### src/rtl/rast_params.sv
// ============================================================================
// Module   : rast_params
// Purpose  : Shared rasterizer widths, coordinate/box types and state encoding.
// Revision : 1.0 - initial release
// ============================================================================
`default_nettype none

package rast_params;
  localparam int SIGFIG = 24;
  localparam int RADIX  = 10;
  localparam int VERTS  = 3;
  localparam int AXIS   = 3;
  localparam int COLORS = 3;

  typedef logic signed [SIGFIG-1:0] coord_t;

  typedef struct packed {
    coord_t y;
    coord_t x;
  } point_t;

  typedef struct packed {
    point_t ur;
    point_t ll;
  } box_t;

  localparam logic [3:0] SS_1X = 4'b1000;
  localparam logic [3:0] SS_2X = 4'b0100;
  localparam logic [3:0] SS_4X = 4'b0010;
  localparam logic [3:0] SS_8X = 4'b0001;

  typedef enum logic [0:0] {
    IDLE = 1'b0,
    ITER = 1'b1
  } state_t;
endpackage

`default_nettype wire

### src/rtl/subsample_step.sv
// ============================================================================
// Module   : subsample_step
// Purpose  : One-hot subsample code to fixed-point step size decoder.
// Revision : 1.0 - initial release
// ============================================================================
`default_nettype none

module subsample_step
  import rast_params::*;
(
  input  logic [3:0] subsample_in,
  output coord_t     step_out
);
  localparam coord_t c_one = coord_t'(1 << RADIX);

  // Anything that is not a clean one-hot code falls back to full-pixel pitch.
  always_comb begin
    step_out = c_one;
    case (subsample_in)
      SS_1X:   step_out = c_one;
      SS_2X:   step_out = c_one >>> 1;
      SS_4X:   step_out = c_one >>> 2;
      SS_8X:   step_out = c_one >>> 3;
      default: step_out = c_one;
    endcase
  end
endmodule

`default_nettype wire

### src/rtl/bbox_sample_iter.sv
// ============================================================================
// Module   : bbox_sample_iter
// Purpose  : Walks a triangle's bounding box in raster order, one sample/cycle.
// Revision : 1.0 - initial release
// ============================================================================
`default_nettype none

module bbox_sample_iter
  import rast_params::*;
(
  input  logic                           clk,
  input  logic                           rst,
  input  logic [VERTS*AXIS*SIGFIG-1:0]   tri_in,
  input  logic [COLORS*SIGFIG-1:0]       color_in,
  input  logic                           valid_in,
  input  logic [2*2*SIGFIG-1:0]          box_in,
  input  logic [3:0]                     subsample_in,
  input  logic                           halt_ds_in,
  output logic                           halt_us_out,
  output logic [VERTS*AXIS*SIGFIG-1:0]   tri_out,
  output logic [COLORS*SIGFIG-1:0]       color_out,
  output logic [2*SIGFIG-1:0]            sample_out,
  output logic                           valid_out,
  output logic                           busy_out
);
  typedef logic signed [SIGFIG:0] ext_t;

  function automatic ext_t ext(input coord_t v);
    return {v[SIGFIG-1], v};
  endfunction

  state_t                          r_state;
  state_t                          w_next_state;
  box_t                            w_box_in;
  box_t                            r_box;
  coord_t                          w_step_in;
  coord_t                          r_step;
  coord_t                          r_x;
  coord_t                          r_y;
  logic                            r_valid;
  logic [VERTS*AXIS*SIGFIG-1:0]    r_tri;
  logic [COLORS*SIGFIG-1:0]        r_color;

  ext_t w_nx;
  ext_t w_ny;
  ext_t w_in_nx;
  ext_t w_in_ny;
  logic w_x_wrap;
  logic w_at_last;
  logic w_accept;
  logic w_in_single;

  assign w_box_in = box_t'(box_in);

  subsample_step u_subsample_step (
    .subsample_in (subsample_in),
    .step_out     (w_step_in)
  );

  // One extra bit of headroom so x+step near the top of the range cannot wrap.
  assign w_nx      = ext(r_x) + ext(r_step);
  assign w_ny      = ext(r_y) + ext(r_step);
  assign w_x_wrap  = w_nx > ext(r_box.ur.x);
  assign w_at_last = w_x_wrap && (w_ny > ext(r_box.ur.y));

  assign w_in_nx     = ext(w_box_in.ll.x) + ext(w_step_in);
  assign w_in_ny     = ext(w_box_in.ll.y) + ext(w_step_in);
  assign w_in_single = (ext(w_box_in.ur.x) < ext(w_box_in.ll.x)) ||
                       (ext(w_box_in.ur.y) < ext(w_box_in.ll.y)) ||
                       ((w_in_nx > ext(w_box_in.ur.x)) && (w_in_ny > ext(w_box_in.ur.y)));

  // The last sample of a box doubles as the load slot for the next triangle.
  assign w_accept = !halt_ds_in && ((r_state == IDLE) || w_at_last);

  always_ff @(posedge clk or posedge rst) begin
    if (rst) r_state <= IDLE;
    else     r_state <= w_next_state;
  end

  always_comb begin
    w_next_state = r_state;
    if (w_accept)
      w_next_state = (valid_in && !w_in_single) ? ITER : IDLE;
  end

  always_comb begin
    halt_us_out = halt_ds_in || ((r_state == ITER) && !w_at_last);
    busy_out    = (r_state == ITER);
  end

  always_ff @(posedge clk or posedge rst) begin
    if (rst) begin
      r_valid <= 1'b0;
      r_tri   <= '0;
      r_color <= '0;
      r_box   <= '0;
      r_step  <= '0;
      r_x     <= '0;
      r_y     <= '0;
    end else if (!halt_ds_in) begin
      if (w_accept) begin
        r_valid <= valid_in;
        if (valid_in) begin
          r_tri   <= tri_in;
          r_color <= color_in;
          r_box   <= w_box_in;
          r_step  <= w_step_in;
          r_x     <= w_box_in.ll.x;
          r_y     <= w_box_in.ll.y;
        end
      end else if (w_x_wrap) begin
        r_x <= r_box.ll.x;
        r_y <= r_y + r_step;
      end else begin
        r_x <= r_x + r_step;
      end
    end
  end

  assign sample_out = {r_y, r_x};
  assign valid_out  = r_valid;
  assign tri_out    = r_tri;
  assign color_out  = r_color;
endmodule

`default_nettype wire

### config.mk
export PLATFORM = ihp-sg13g2
export DESIGN_NAME = bbox_sample_iter
export DESIGN_NICKNAME = d
export VERILOG_FILES = /design/src/rtl/rast_params.sv /design/src/rtl/subsample_step.sv /design/src/rtl/bbox_sample_iter.sv
export SDC_FILE = /design/constraint.sdc
export NUM_CORES = 1
export LEC_CHECK = 0
export BUFFER_PORTS_ARGS = -buffer_cell sg13g2_buf_4
export CAP_MARGIN = 20
export CORE_UTILIZATION = 49
export CTS_BUF_LIST = sg13g2_buf_8
export DETAILED_ROUTE_END_ITERATION = 10
export GPL_TIMING_DRIVEN = 1
export PLACE_DENSITY = 0.81
export SYNTH_ARGS = -nofsm -noshare
export SYNTH_HDL_FRONTEND = slang
export SYNTH_SLANG_ARGS = --single-unit
### constraint.sdc
create_clock -name clk -period 7.2 [get_ports clk]
set_input_delay 0.36 -clock clk [delete_from_list [all_inputs] [get_ports clk]]
set_output_delay 0.36 -clock clk [all_outputs]
set_load 0.02 [all_outputs]
==> results of run 1 <==
layer usage:
layer	GRT usage [%]	vias to the layer above	share of wire (%)
Metal2	32.5	9598	47
Metal3	23.5	794	47
Metal1	-	9515	-
Metal4	0.919	18	5.0
Metal5	0	-	0.13
sequential cells by signal (all words and copies together), names as in the netlist:
signal,count
valid_out,1
r_box,72
busy_out,1
color_out,72
r_x,24
tri_out,216
r_y,24
r_step,4
cells in the mapped netlist, drive strengths merged:
cell type and n:
or3 7, nand3 41, nor2b 62, nand3b 13, nand2b 60, inv 115
a22oi 64, mux2 360, a221oi 43, o21ai 176, and2 39, xnor2 59
a21o 41, or4 5, nor4 23, xor2 25, nand4 35, nor2 104
nor3 33, nand2 152, a21oi 88, and3 13, dfrbpq 414, buf 240
or2 13, and4 10
power by group through the flow:
stage	registers [mW]	clock network, mW	logic (mW)
after detailed placement	4.65	0	3.19
after global routing	4.69	1.33	3.43
after floorplan	4.89	0	1.58
after CTS	4.62	1.25	3.21
after global placement	4.61	0	3.14
final	4.63	1.25	3.23
cell families after synthesis:
group	Yosys count	synth area share, %
flops	414	49.2
compound gates	412	10.3
buf+inv	355	8.54
xor+xnor	84	2.96
simple gates	610	13.1
mux	360	15.8
layout by cell type (no fill, tap or decap), drive strengths merged, types with 43 or more instances in the layout:
| cell type | synthesis | final |
|---|---|---|
| a21oi | 88 | 88 |
| a221oi | 43 | 43 |
| a22oi | 64 | 64 |
| buf | 240 | 984 |
| dfrbpq | 414 | 414 |
| inv | 115 | 116 |
| mux2 | 360 | 360 |
| nand2 | 152 | 152 |
| nand2b | 60 | 60 |
| nor2 | 104 | 104 |
| nor2b | 62 | 62 |
| o21ai | 176 | 176 |
| xnor2 | 59 | 59 |
how the worst min path moves through the flow:
stage                      startpoint      endpoint  slack [ns]  depth (start not counted)
after floorplan             r_box[23]     r_box[23]        0.28                          2
after global placement      r_box[21]     r_box[21]        0.29                          2
after detailed placement    r_box[23]     r_box[23]        0.29                          2
after CTS                  box_in[72]     r_box[72]        0.16                          3
after global routing      tri_in[211]  tri_out[211]        0.12                          2
final                      box_in[72]     r_box[72]        0.20                          3
area by class of cell:
type | instances | area share (%)
inverter | 115 | 1.22
clock buffer | 65 | 2.96
multi-input combinational | 1466 | 33.6
timing repair buffer | 919 | 23.1
sequential | 414 | 39.1
clock inverter | 1 | 0.0140
per-stage QoR:
| stage | setup slack [ns] | cells |
|---|---|---|
| 4_1_cts | 2.62 | 2980 |
| 3_3_place_gp | 2.82 | 2914 |
| 6_report | 2.64 | 2980 |
| 5_1_grt | 2.24 | 2980 |
| 2_1_floorplan | 3.13 | 2235 |
| 3_5_place_dp | 2.62 | 2914 |
worst max-delay path, stage by stage (launching register included):
cell and delay, ns:
dfrbpq_1 0.27, a21o_2 0.16, a221oi_1 0.15, a221oi_1 0.52
buf_1 0.25, buf_1 0.15, nand4_1 0.14, nand3_1 0.08
nand4_1 0.16, nor4_1 0.21, nor4_1 0.09, a221oi_1 0.31
nor2b_2 0.18, nor3_2 0.25, buf_1 0.23, buf_1 0.24
buf_1 0.20, buf_1 0.23, buf_1 0.22, buf_1 0.20
mux2_1 0.20
==> results by group, run 1 <==
Clock tree
  – CTS buffer count: 61
  – CTS tree: built
  – Clock Latency Late Sink: 0.34 ns
  – Hold buffer count at cts: 0
  – CTS Root Cell: buf_8
  – H-tree depth: 3
  – Post-CTS setup buffer count: 0
  – Clk buf depth: 3
  – Cts repair resizes: 0
  – Clk slew on worst S/H paths: 0.03 ns
  – # clock sinks: 414

Logic synthesis
  – Synthesized flop and latch total: 414
  – Gate Count Post-Synth: 2235
  – Synthesized area: 0.0412 mm2
  – Unique cell type count in the Yosys netlist: 36
  – Synth area leader: dfrbpq_1
  – Syn nets: roughly 2600
  – Synth top area cells: dfrbpq_1 49%, mux2_1 16%, o21ai_1 3.9%
  – Mapped Avg Cell Area: around 18 um2
  – Top cell type's share of synthesized area: 49.2%
  – Register area share after synthesis: 49.2%
  – Synth warn: 1

Timing
  – Worst rel slew slack: 78.0%
  – Clock Skew: 0.0141 ns
  – Min Tclk post-route: roughly 4.6 ns
  – Max-fanout violation count: 0
  – Final Hold Fails: 0
  – Hold_ws: 0.199 ns
  – Worst Max-Slew Pin Slew: between 0.5 and 0.6 ns
  – Setup TNS: 0 ns
  – Period utilisation layout: a little over three fifths
  – # setup viols final: 0
  – RSZ-0062 raised after global routing: no
  – Final Slew Violations: 0
  – Fmax: 219 MHz

Final layout
  – Share of layout cells above drive strength 1: a little over a quarter
  – Design area: roughly 0.052 mm2
  – Ant diodes: 0
  – Seq. cell area: 0.0203 mm2
  – Util after Layout: 62.3%
  – Area Overhead vs Synth: 25.8%
  – Nets: approximately 3400
  – Fillers: 3963
  – Multi-input logic area: roughly 0.017 mm2

Die
  – Full die area: 0.106 mm2
  – Core area: 0.0832 mm2
  – Tap cells: 0
  – Chip width: between 300 and 400 um
  – DIE HEIGHT: 325 um
  – Starting Density: 49.6%
  – Site Rows: 76
  – # IOs: 731

Placement
  – Area post-placement: a little over 0.05 mm2
  – Port Buffer Count: 730
  – Routability-driven placement congestion ratio: 0.716
  – DP HPWL: between 90000 and 100000 um

Setup path
  – Worst Path Required: around 7.4 ns
  – Setup crit end kind: register
  – R2R depth: 20
  – Crit Reg-Reg Startpoint: r_x[7]
  – FF-to-FF setup slack: 2.64 ns
  – CP Max Fanout: 8
  – Worst Setup SP: r_x[7]
  – Worst setup endpoint: color_out[65]
  – Kind of critical path: register to register
  – Worst EP arrival: 4.77 ns
  – Reg2reg end: color_out[65]
  – Startpoint class of the critical path: register

Power and ir drop
  – Pwr dens: 176 mW/mm2
  – Max IR drop VDD: 3.66 mV
  – Logic gate share of total power: 35.5%
  – Clock Power Share: 13.7%
  – Int Power: 6.44 mW
  – P_leak: 2400 nW
  – Sw Ratio: 29.3%
  – Sequential power share: ~51%
  – Pwr Total: 9.11 mW
  – Switch Pwr: 2.67 mW

Run
  – Max Cap Viol: 0

Route
  – Wire length on Metal4: 5890 um
  – WL final: 117000 um
  – # DRC: 0
  – Via Count: 19925
  – Vias per cell: 6.69
  – Detail Route Antenna Nets: 0
  – WL Metal3: 55400 um
  – Initial drt markers: roughly 1500
  – DRT Pass-1 Iters: 5
  – Wire per inst: 39.2 um
  – Metal2 Wirelength: 55300 um

Status
  – Status: completed

GRT
  – Vias in the first global route: 19721
  – Grt total ovfl: 0
  – Initial antenna violation count: 0
  – GRT Overall Usage: roughly 14%
  – Largest net degree at the start of global routing: 9
  – First-pass GRT wire length: approximately 170000 um

Worst hold path
  – Min-delay worst type: primary input to register
Note: power is estimated with default switching activity, not from simulation.
==> run 2: changes to the inputs <==
ABC_AREA = 1   (was not set)
CORE_UTILIZATION = 50   (was 49)
PLACE_DENSITY = 0.79   (was 0.81)
clock period = 4.72 ns   (was 7.2 ns; I/O delays follow)
==> run 2 against run 1 <==
Compared with the run above: clock skew up 0.0029 ns; non-clock buffer count is 51 higher; global-route usage shrank 1.0 points; combinational power up 28%; sequential cell count stayed put; largest cell class unchanged.
==> results by group, run 2 <==
Status
  – Status: completed

Setup path
  – Kind of critical path: register to register
  – Reg2reg end: color_out[18]
  – Buf+Inv Stages, Crit Path: 5
  – Setup crit end kind: register
  – Critical path depth: 26
  – Critical path's slowest cell: nor2_2
  – CP Max Fanout: 8
  – Worst Setup SP: r_step[7]
  – FF-to-FF setup slack: 0.61 ns
  – Crit Reg-Reg Startpoint: r_step[7]
  – Worst Path Required: approximately 4.9 ns
  – Cell family with the largest share of critical-path delay: simple AND/OR/NAND/NOR gates
  – R2R depth: 26
  – Startpoint class of the critical path: register
  – Critical path's largest stage delay: 0.33 ns
  – Worst EP arrival: 4.28 ns
  – Worst setup endpoint: color_out[18]

Route
  – Wire per inst: 28.9 um
  – Via Count: between 20000 and 25000
  – Metal2 Wirelength: 51400 um
  – Detail Route Antenna Nets: 0
  – DRT Pass-1 Iters: 5
  – Initial drt markers: 1185
  – Wire length on Metal4: between 3000 and 4000 um
  – # DRC: 0
  – WL Metal3: 49800 um
  – WL final: 105000 um
  – Vias per cell: 5.74

Die
  – DIE HEIGHT: 321 um
  – Starting Density: 50.5%
  – # IOs: 731
  – Chip width: about 320 um
  – Full die area: around 0.10 mm2
  – Tap cells: 0
  – Core area: between 0.08 and 0.09 mm2
  – Site Rows: 75

Final layout
  – Multi-input logic area: 0.0148 mm2
  – Seq. cell area: 0.0203 mm2
  – Share of layout cells above drive strength 1: 25.8%
  – Flip-flop count of the largest register after layout: 216
  – Nets: 4031
  – Fillers: 4047
  – Area Overhead vs Synth: 26.5%
  – Util after Layout: 63.9%
  – Most common cell after layout, fill and taps aside: buf_4
  – Ant diodes: 0
  – Most frequent cells in the layout: 732 x buf_4, 661 x nand2_1, 479 x inv_1

Placement
  – DP HPWL: about 90000 um
  – Port Buffer Count: 730
  – Routability-driven placement congestion ratio: 0.649

Clock tree
  – Post-CTS setup buffer count: 0
  – CTS buffer count: 61
  – Cts repair resizes: 0
  – H-tree depth: 3
  – CTS Root Cell: buf_8
  – Hold buffer count at cts: 0
  – Clk buf depth: 3
  – CTS tree: built
  – Clock Latency Late Sink: 0.33 ns
  – # clock sinks: 414
  – Clk slew on worst S/H paths: roughly 0.03 ns

GRT
  – Initial antenna violation count: 0
  – GRT Overall Usage: 13.0%
  – First-pass GRT wire length: 155000 um
  – Vias in the first global route: 21184
  – Grt total ovfl: 0
  – Largest net degree at the start of global routing: 9

Logic synthesis
  – Top cell type's share of synthesized area: 49.6%
  – Unique cell type count in the Yosys netlist: 32
  – Synth area leader: dfrbpq_1
  – Post-synth top cells: 661 x nand2_1, 480 x inv_1, 414 x dfrbpq_1
  – Synth top area cells: dfrbpq_1 50%, nand2_1 12%, o21ai_1 8.8%
  – Register area share after synthesis: 49.6%
  – Primary FF master, synth: dfrbpq_1
  – Synth warn: 1
  – Gate Count Post-Synth: between 2000 and 3000
  – Synthesized flop and latch total: 414
  – Mapped Avg Cell Area: between 10 and 15 um2
  – Count leader, synth: nand2_1
  – Synthesized area: ~0.04 mm2
  – Syn nets: 3170

Timing
  – Hold_ws: 0.0715 ns
  – Final Slew Violations: 0
  – RSZ-0062 raised after global routing: no
  – Period utilisation layout: 87.0%
  – Worst rel slew slack: 83.1%
  – Final Hold Fails: 0
  – # setup viols final: 0
  – Clock Skew: 0.0170 ns
  – Min Tclk post-route: 4.11 ns
  – Worst Max-Slew Pin Slew: 0.423 ns
  – Fmax: 244 MHz
  – Max-fanout violation count: 0
  – Setup TNS: 0 ns

Power and ir drop
  – Int Power: 9.06 mW
  – Logic gate share of total power: between 30 and 40%
  – P_leak: 2220 nW
  – Switch Pwr: 3.72 mW
  – Pwr dens: 247 mW/mm2
  – Sequential power share: 52.8%
  – Max IR drop VDD: about 13 mV
  – Sw Ratio: between 20% and 30%
  – Clock Power Share: 14.8%

Worst hold path
  – Min-delay worst type: primary input to register

Run
  – Max Cap Viol: 0
run 2: changes by cell type in the layout (fill, tap and decap cells not counted), sizes merged, moves of 18 or more:
cell and delta:
a21o -38, a221oi -41, and2 -31, buf +51, inv +371, mux2 -360, nand2 +623, nand2b -31
nand4 +24, nor2 +36, nor2b -37, nor4 -19, o21ai +220, xnor2 -18
run 2: cells by family after synthesis:
family,synth area share [%]
compound gates,11.9
xor+xnor,1.88
buf+inv,14.1
flops,49.6
simple gates,22.5
run 2: final cells by class:
| class | count | share of cell area [%] |
|---|---|---|
| sequential | 414 | 39.2 |
| multi-input combinational | 1706 | 28.7 |
| timing repair buffer | 970 | 23.9 |
| inverter | 486 | 5.16 |
| clock buffer | 65 | 2.97 |
| clock inverter | 1 | 0.0140 |
run 2: how the worst min path moves through the flow:
stage,start,to,slack [ns],cells past startpoint
floorplan,r_box[0],r_box[0],0.28,2
global placement,color_out[4],color_out[4],0.29,2
detailed placement,tri_out[144],tri_out[144],0.29,2
CTS,color_in[19],color_out[19],0.02,3
global route,color_in[23],color_out[23],0.0006,3
finish,color_in[19],color_out[19],0.07,3
run 2: per-stage QoR:
stage	area [um2]	std cells	setup slack, ns	power [mW]
global placement	50200	3576	0.862	10.8
finish	51700	3642	0.614	12.8
detailed placement	50200	3576	0.656	10.9
CTS	51700	3642	0.654	12.8
floorplan	40900	2778	0.769	9.14
global route	51700	3642	0.101	13.4
run 2: layer usage:
layer   share of wire (%)  track usage (%)
Metal2                 49             29.9
Metal3                 47             22.1
Metal4                3.7            0.607
Metal5              0.015                0
run 2: power by group through the flow:
stage          combinational [mW]  sequential [mW]  clock, mW
6_report                     4.14             6.75       1.89
2_1_floorplan                1.96             7.18          0
3_3_place_gp                 4.03             6.76          0
3_5_place_dp                 4.12             6.79          0
4_1_cts                      4.14             6.75       1.91
5_1_grt                      4.50             6.84       2.03
run 2: tightest hold or removal path: cells and delay by family:
family,cells,cell delay [ns]
buffers and inverters,1,0.06
AND/OR/NAND/NOR,1,0.03
AO/OA/AOI/OAI,1,0.03
==> run 3: changes to the inputs <==
CORE_ASPECT_RATIO = 2   (was not set)
CORE_UTILIZATION = 34   (was 50)
GPL_TIMING_DRIVEN = 0   (was 1)
PLACE_DENSITY = 0.57   (was 0.79)
==> run 3 against run 2 <==
Compared with the run above: clock-buffer cell count unchanged; sequential share of layout area down 4.4 points; sequential power down 1%; sequential cell count unchanged; utilization down 15 points; setup slack worse by 0.21 ns; power up 4.9%; critical path type unchanged; critical endpoint is now color_out[51]; largest cell class unchanged.
==> results by group, run 3 (synthesized netlist as in run 2, its figures left out) <==
Timing
  – Period utilisation layout: roughly 92%
  – Min Tclk post-route: 4.32 ns
  – Clock Skew: between 0.02 and 0.025 ns
  – # setup viols final: 0
  – Worst Max-Slew Pin Slew: approximately 0.48 ns
  – Worst rel slew slack: 81.0%
  – Final Hold Fails: 0
  – Max-fanout violation count: 0
  – Fmax: 232 MHz
  – Final Slew Violations: 0
  – Setup TNS: 0 ns

GRT
  – First-pass GRT wire length: 180000 um
  – Vias in the first global route: 21682
  – Initial antenna violation count: 0
  – GRT Overall Usage: 11.1%
  – Largest net degree at the start of global routing: 9
  – Grt total ovfl: 0

Die
  – Full die area: 0.147 mm2
  – Site Rows: 129
  – Chip width: 280 um
  – Tap cells: 0
  – Core area: 0.119 mm2
  – # IOs: 731
  – DIE HEIGHT: 525 um
  – Starting Density: 34.2%

Setup path
  – CP Max Fanout: 8
  – Startpoint class of the critical path: register
  – Kind of critical path: register to register
  – Setup crit end kind: register
  – Worst Path Required: approximately 5 ns
  – Critical path's largest stage delay: 0.24 ns
  – Worst path most repeated cell: nand3_1
  – Worst EP arrival: 4.51 ns
  – Critical path's slowest cell: dfrbpq_2
  – Crit Reg-Reg Startpoint: r_x[7]
  – Worst Setup SP: r_x[7]

Clock tree
  – CTS Root Cell: buf_8
  – CTS tree: built
  – Clk slew on worst S/H paths: 0.04 ns
  – H-tree depth: 3
  – CTS buffer count: 61
  – # clock sinks: between 400 and 500
  – Clock Latency Late Sink: roughly 0.35 ns
  – Clk buf depth: 3

Power and ir drop
  – Pwr dens: 230 mW/mm2
  – Clock Power Share: 14.8%
  – Sequential power share: between 40 and 50%
  – Int Power: approximately 9.4 mW
  – P_leak: about 4300 nW
  – Max IR drop VDD: 20.0 mV
  – Sw Ratio: 29.7%
  – Logic gate share of total power: between 30% and 40%
  – Switch Pwr: 3.99 mW

Final layout
  – Nets: 4379
  – Flip-flop count of the largest register after layout: 216
  – Share of layout cells above drive strength 1: 26.4%
  – Area Overhead vs Synth: 42.6%
  – Design area: 0.0583 mm2
  – Ant diodes: 0
  – Most frequent cells in the layout: 733 x buf_4, 661 x nand2_1, 481 x inv_1
  – Most common cell after layout, fill and taps aside: buf_4

Route
  – DRT Pass-1 Iters: 4
  – Wire per inst: around 33 um
  – WL final: 131000 um
  – Vias per cell: about 5.6
  – Detail Route Antenna Nets: 0
  – Via Count: 22364
  – # DRC: 0
  – Initial drt markers: 1235

Placement
  – Routability-driven placement congestion ratio: between 0.6 and 0.7
  – Area post-placement: 0.0523 mm2
  – DP HPWL: 107000 um
  – Port Buffer Count: 699

Worst hold path
  – Hold path startpoint: box_in[80]
  – Min-delay worst type: primary input to register

Run
  – Max Cap Viol: 0

Status
  – Status: completed
==> run 3: cell count changes in the layout (fill, tap and decap cells not counted), sizes merged <==
cell / delta
dlygate4sd3: +258
inv: +1
buf: +90
==> run 3: per-stage QoR <==
step           cells  utilization, %  setup slack [ns]  power [mW]  hold WS [ns]
6_report        3991            48.8             0.401        13.4        0.0612
3_5_place_dp    3657            43.8             -1.36        11.3         0.291
4_1_cts         3829            46.5          0.000421        13.4     0.0000188
2_1_floorplan   2778               -             0.769        9.14         0.279
5_1_grt         3991            48.8          -0.00842        14.1     0.0000105
3_3_place_gp    3477            42.7             -1.47        11.3         0.289
==> run 3: critical path, delay by kind of cell, from the launching register on <==
| family | cells | cell delay (ns) |
|---|---|---|
| compound gates | 2 | 0.22 |
| buf+inv | 15 | 1.72 |
| flops | 1 | 0.24 |
| simple gates | 22 | 1.99 |
==> run 3: repair_timing <==
item	in CTS	in global routing
pin swaps	3	5
setup buffers	7	2
endpoints found under the hold margin	98	160
gates resized for setup	14	17
gates cloned	0	0
hold buffers	98	160
setup endpoints to repair	325	341
==> run 3: routing by layer <==
layer	vias up	global-route usage (%)	wire length (um)
Metal5	-	0	21
Metal2	10425	27.0	66900
Metal3	522	17.8	59000
Metal4	2	0.362	5140
Metal1	11415	-	-
==> run 3: final cells by class <==
| type | count | area [um2] |
|---|---|---|
| Fill cell | 6971 | 61100 |
| Sequential cell | 414 | 20300 |
| Timing Repair Buffer | 1146 | 15800 |
| Multi-Input combinational cell | 1706 | 14900 |
| Buffer | 172 | 3090 |
| Inverter | 486 | 2670 |
| Clock buffer | 65 | 1530 |
| Clock inverter | 2 | 10.9 |
==> run 3: power groups by stage <==
stage | logic, mW | clock network (mW) | registers, mW
2_1_floorplan | 1.96 | 0 | 7.18
3_3_place_gp | 4.50 | 0 | 6.79
3_5_place_dp | 4.63 | 0 | 6.70
4_1_cts | 4.69 | 2.01 | 6.67
5_1_grt | 5.18 | 2.12 | 6.76
6_report | 4.75 | 1.98 | 6.67
==> run 3: final timing paths <==
path                            endpoint  slack [ns]  cells after the start
max                        color_out[51]        0.40                     39
min                            r_box[80]        0.06                      3
max reg2reg                color_out[51]        0.40                     39
min reg2reg                color_out[54]        0.30                      2
max in group asynchronous   tri_out[135]        3.39                      7
min in group asynchronous      r_box[51]        0.54                      4
